File: config.mk
export PLATFORM = asap7
export DESIGN_NAME = iter_divider
export DESIGN_NICKNAME = d
export VERILOG_FILES = /design/src/rtl/iter_divider.sv
export SDC_FILE = /design/constraint.sdc
export NUM_CORES = 1
export LEC_CHECK = 0
export CORE_AREA = 0.5 0.5 25.5 15.7
export CORNER = BC
export CTS_BUF_LIST = BUFx16f_ASAP7_75t_R
export DETAILED_ROUTE_END_ITERATION = 12
export DIE_AREA = 0 0 26 16.2
export DONT_BUFFER_PORTS = 1
export GPL_ROUTABILITY_DRIVEN = 0
export PLACE_DENSITY = 0.72
export SETUP_SLACK_MARGIN = 10.0
export SLEW_MARGIN = 10
export SYNTH_ARGS = -nofsm -noshare
export SYNTH_HDL_FRONTEND = slang
export SYNTH_SLANG_ARGS = --single-unit
File: constraint.sdc
# times in ps, capacitances in fF
create_clock -name clk -period 700 [get_ports clk]
set_input_delay 210 -clock clk [delete_from_list [all_inputs] [get_ports clk]]
set_output_delay 210 -clock clk [all_outputs]
set_load 2 [all_outputs]
File: src/rtl/iter_divider.sv
// iter_divider: radix-2 restoring divider, signed/unsigned quotient or remainder, with fast paths for /0 and overflow.
module iter_divider #(
  parameter int DATA_LEN = 32
) (
  input  logic                clk,
  input  logic                reset,
  input  logic                req_valid,
  output logic                req_ready,
  input  logic [1:0]          op,
  input  logic [DATA_LEN-1:0] src_a,
  input  logic [DATA_LEN-1:0] src_b,
  input  logic                kill,
  output logic                resp_valid,
  input  logic                resp_ready,
  output logic [DATA_LEN-1:0] result,
  output logic                busy
);
  localparam int CW = DATA_LEN > 1 ? $clog2(DATA_LEN) : 1;
  typedef enum logic [1:0] {IDLE, CALC, DONE} state_t;
  state_t state, state_nxt;
  logic [CW-1:0] cnt;
  logic [DATA_LEN-1:0] quo, dvs, a_abs, b_abs, quo_nxt, q_fin, r_fin;
  logic [DATA_LEN:0] rem, rem_sh, trial, rem_nxt;
  logic sel_rem, q_neg, r_neg;
  logic signed_op, a_neg, b_neg, div_zero, ovf, fast, accept, last;
  always_comb begin
    signed_op = ~op[0];
    a_neg = signed_op & src_a[DATA_LEN-1];
    b_neg = signed_op & src_b[DATA_LEN-1];
    a_abs = a_neg ? -src_a : src_a;
    b_abs = b_neg ? -src_b : src_b;
    div_zero = src_b == '0;
    ovf = signed_op && src_a == {1'b1, {(DATA_LEN-1){1'b0}}} && &src_b;
    fast = div_zero | ovf;
    req_ready = state == IDLE;
    resp_valid = state == DONE;
    busy = state != IDLE;
    accept = req_valid && req_ready && !kill;
    last = cnt == CW'(DATA_LEN-1);
    rem_sh = {rem[DATA_LEN-1:0], quo[DATA_LEN-1]};
    trial = rem_sh - {1'b0, dvs};
    rem_nxt = trial[DATA_LEN] ? rem_sh : trial;
    quo_nxt = {quo[DATA_LEN-2:0], ~trial[DATA_LEN]};
    q_fin = q_neg ? -quo_nxt : quo_nxt;
    r_fin = r_neg ? -rem_nxt[DATA_LEN-1:0] : rem_nxt[DATA_LEN-1:0];
    state_nxt = kill ? IDLE :
                state == IDLE ? (req_valid ? (fast ? DONE : CALC) : IDLE) :
                state == CALC ? (last ? DONE : CALC) :
                (resp_ready ? IDLE : DONE);
  end
  always_ff @(posedge clk or negedge reset) begin
    if (!reset) begin
      state <= IDLE;
      cnt <= '0;
      quo <= '0;
      dvs <= '0;
      rem <= '0;
      sel_rem <= 1'b0;
      q_neg <= 1'b0;
      r_neg <= 1'b0;
      result <= '0;
    end else begin
      state <= state_nxt;
      if (accept) begin
        cnt <= '0;
        quo <= a_abs;
        dvs <= b_abs;
        rem <= '0;
        sel_rem <= op[1];
        q_neg <= a_neg ^ b_neg;
        r_neg <= a_neg;
        if (fast) result <= op[1] ? (div_zero ? src_a : '0) : (div_zero ? '1 : src_a);
      end else if (state == CALC && !kill) begin
        cnt <= last ? cnt : cnt + CW'(1);
        quo <= quo_nxt;
        rem <= rem_nxt;
        if (last) result <= sel_rem ? r_fin : q_fin;
      end
    end
  end
endmodule

==> metrics.md <==
| Metric | Value |
|---|---|
| Status | finished, final reports clean |
| Vias after detailed routing | roughly 16000 |
| Max Cap Viol | 0 |
| Layout filler cell count | 1981 |
| Layout area overhead | 5.38% |
| CTS Buf Count | 17 |
| I/O Pins | 106 |
| Vias in the first global route | 13500 |
| Peak supply drop | 5.24 mV |
| Quantity of I/O buffers inserted on ports | 0 |
| Largest cells by area after synthesis | DFFASRHQNx1 (26%), XNOR2x2 (10%), OA21x2 (5.9%) |
| Hold crit path type | reg2reg |
| CTS tree | done |
| Kind of critical path | in2reg |
| Least-Margin Pin Slew | ~270 ps |
| Core Box Area | 377 sq um |
| Reg2reg setup slack | 123 ps |
| Total Wirelength | 4.93 mm |
| Achievable Freq | 1600 MHz |
| Number of library cell types mapped by synthesis | 42 |
| RSZ-0062 raised after global routing | no |
| Reg2Reg Depth | 16 |
| Htree depth | 4 |
| Initial Utilization | 53.9% |
| Seq cells post-synth | 138 |
| Clock skew | 8.20 ps |
| Final cycle utilization of the critical path | 89.2% |
| CP max FO | 28 |
| Syn Area/Cell | 0.128 sq um |
| Mapped cell area | 203 sq um |
| Nets@finish | between 1500 and 2000 |
| First-pass GRT wire length | between 7 and 8 mm |
| Sequential fraction of the synthesis area | 25.7% |
| Post-CTS Repair Setup Buffers | 0 |
| DRT Pass-1 Iters | 4 |
| Synth warn | 1 |
| Layout cell share with drive strength beyond 1 | between 30 and 40% |
| Final Max Tran Viols | 0 |
| Total GRT Usage | 14.0% |
| Synth Flop Type | DFFASRHQNx1 |
| GRT overflow | 0 |
| CTS max path bufs | 2 |
| R2R Path Start | quo[31] |
| Asr flop ratio synth | 100% |
| Clock latency on the worst-skew pair | 52 ps |
| Critical Path Source Type | input port |
| Worst slew margin | between 15 and 20% |
| WL per Instance | 2.75 um |
| Clock-pin slew on the worst setup and hold paths | 10 ps |
| Leak Pwr | 134 nW |
| Full die area | 421 sq um |
| Largest area contributor in the netlist | DFFASRHQNx1 |
| Power Total | 0.00239 W |
| Fin crit period | 624 ps |
| Synth top area share | 25.7% |
| Worst Path Arrival | 665 ps |
| Clock Tree Root | BUFx16f |
| Dpl hpwl | approximately 3.7 mm |
| Setup TNS | 0 ps |
| Post-cts gate resize count | 0 |
| DRC Markers | 0 |
| Clk sinks | 138 |
| Antenna-violating nets left | 0 |
| Post-Syn Instances | between 1500 and 2000 |
| CP Capture Point | result[4] |
| Die height | 16.2 um |
| Final-report setup violation count | 0 |
| DR vias/cell | 8.86 |
| ANT cells | 0 |
| Hold Fails Final Rpt | 0 |
| Hold buffers post-CTS | 0 |
| CP required | 741 ps |
| Die Span X | 26 um |
| CP startpoint | src_b[4] |
| PD cells | 11100 nW/um^2 |
| Crit. End Element | flip-flop |
| Initial DRC count | 421 |
| Pin count of the biggest net entering global routing | 139 |
| R2R Path End | result[24] |
| FP Rows | 56 |
## registers in the layout (all words and copies together) (netlist names)
| register | count |
|---|---|
| dvs | 32 |
| quo | 32 |
| rem | 32 |
| result | 32 |
| cnt | 5 |
| state | 2 |
| q_neg | 1 |
| r_neg | 1 |
| sel_rem | 1 |
## final cells by class
cell class	count	area, sq um	share of cell area [%]
tie	138	6.04	2.82
multi-input combinational	1226	138	64.4
sequential	138	52.3	24.4
tap	112	3.27	1.52
timing repair buffer	15	1.84	0.858
clock inverter	15	1.46	0.681
inverter	132	5.77	2.70
clock buffer	17	5.45	2.55
## critical path, stage by stage
cell	delay, ps
OR5x1	40
OR4x1	42
OR4x1	42
OR4x1	41
OR3x1	31
OR3x1	32
OR3x1	31
OR5x1	47
NOR2x2	13
AOI21x1	12
OA21x2	46
BUFx3	31
AO21x1	17
OA22x2	19
## cells in the final DEF (no fill, tap or decap), types with 6 or more instances in the layout
cell,netlist,final
OR4x1,23,23
NAND3x1,7,7
AOI211x1,10,10
BUFx3,3,11
DFFASRHQNx1,138,138
INVx1,132,132
AO22x1,21,21
AND2x2,105,105
OA22x2,6,6
NOR2x1,17,17
XOR2x2,43,43
OA21x2,118,118
AND4x1,50,50
NAND2x1,122,122
XNOR2x2,129,129
OAI22x1,34,34
OA211x2,68,68
AO32x1,13,13
AND3x1,75,74
AO221x1,15,15
MAJx2,42,42
OR5x1,6,6
OR3x1,57,55
AND5x1,11,11
TIEHIx1,1,138
AO31x2,12,12
AO21x1,136,136
AOI21x1,16,16
BUFx16f,0,17
OR2x2,44,44
OAI21x1,25,25
## cell families (layout without fill, tap and decap cells)
kind of cell    Yosys count  after routing  share of synthesized area, %
fa+ha+maj                43             43                          2.81
other cells               1            138                        0.0215
compound gates          491            491                          28.0
flops                   138            138                          25.7
simple gates            520            520                          23.5
buf+inv                 228            179                          6.34
xor+xnor                172            172                          13.6
## layer usage
layer  routed length (um)  up-vias  track usage, %
M1                      -     5673               -
M7                      0        -               0
M3                   2160     1265            24.5
M6                      0        0               0
M4                    739      136            5.29
M2                   1920     8808            37.2
M5                    103        0            2.07
## metrics by stage
step           util [%]  setup slack [ps]  area, sq um  cells  hold slack (ps)
2_1_floorplan         -              74.3          209   1730             37.3
3_3_place_gp       54.8              43.2          207   1760             39.3
3_5_place_dp       54.8              39.1          207   1760             39.0
4_1_cts            56.7              86.9          214   1792             39.2
5_1_grt            56.8              71.1          214   1793             40.0
6_report           56.8              75.7          214   1793             39.0
## report_power, final
group	internal [W]	switching, W
clock network	0.000233	0.000158
registers	0.000334	0.000119
logic	0.000790	0.000753
total	0.00136	0.00103
## worst min-delay path by stage
stage	from	end	slack, ps	depth (start not counted)
6_report	result[29]	result[29]	39	1
5_1_grt	result[29]	result[29]	40	1
4_1_cts	result[29]	result[29]	39	1
3_5_place_dp	result[29]	result[29]	39	1
3_3_place_gp	result[30]	result[30]	39	1
2_1_floorplan	result[30]	result[30]	37	1
## Yosys cell counts (all sizes together) (5+ instances only)
cell and count:
DFFASRHQN 138, AO21 136, INV 132, XNOR2 129
NAND2 122, OA21 118, AND2 105, BUF 96
AND3 75, OA211 68, OR3 57, AND4 50
OR2 44, XOR2 43, MAJ 42, OAI22 34
OAI21 25, OR4 23, AO22 21, NOR2 18
AOI21 16, AO221 15, AO32 13, AO31 12
AND5 11, AOI211 10, NAND3 7, OA22 6
OR5 6, AO211 5
Note: power is estimated with default switching activity, not from simulation.
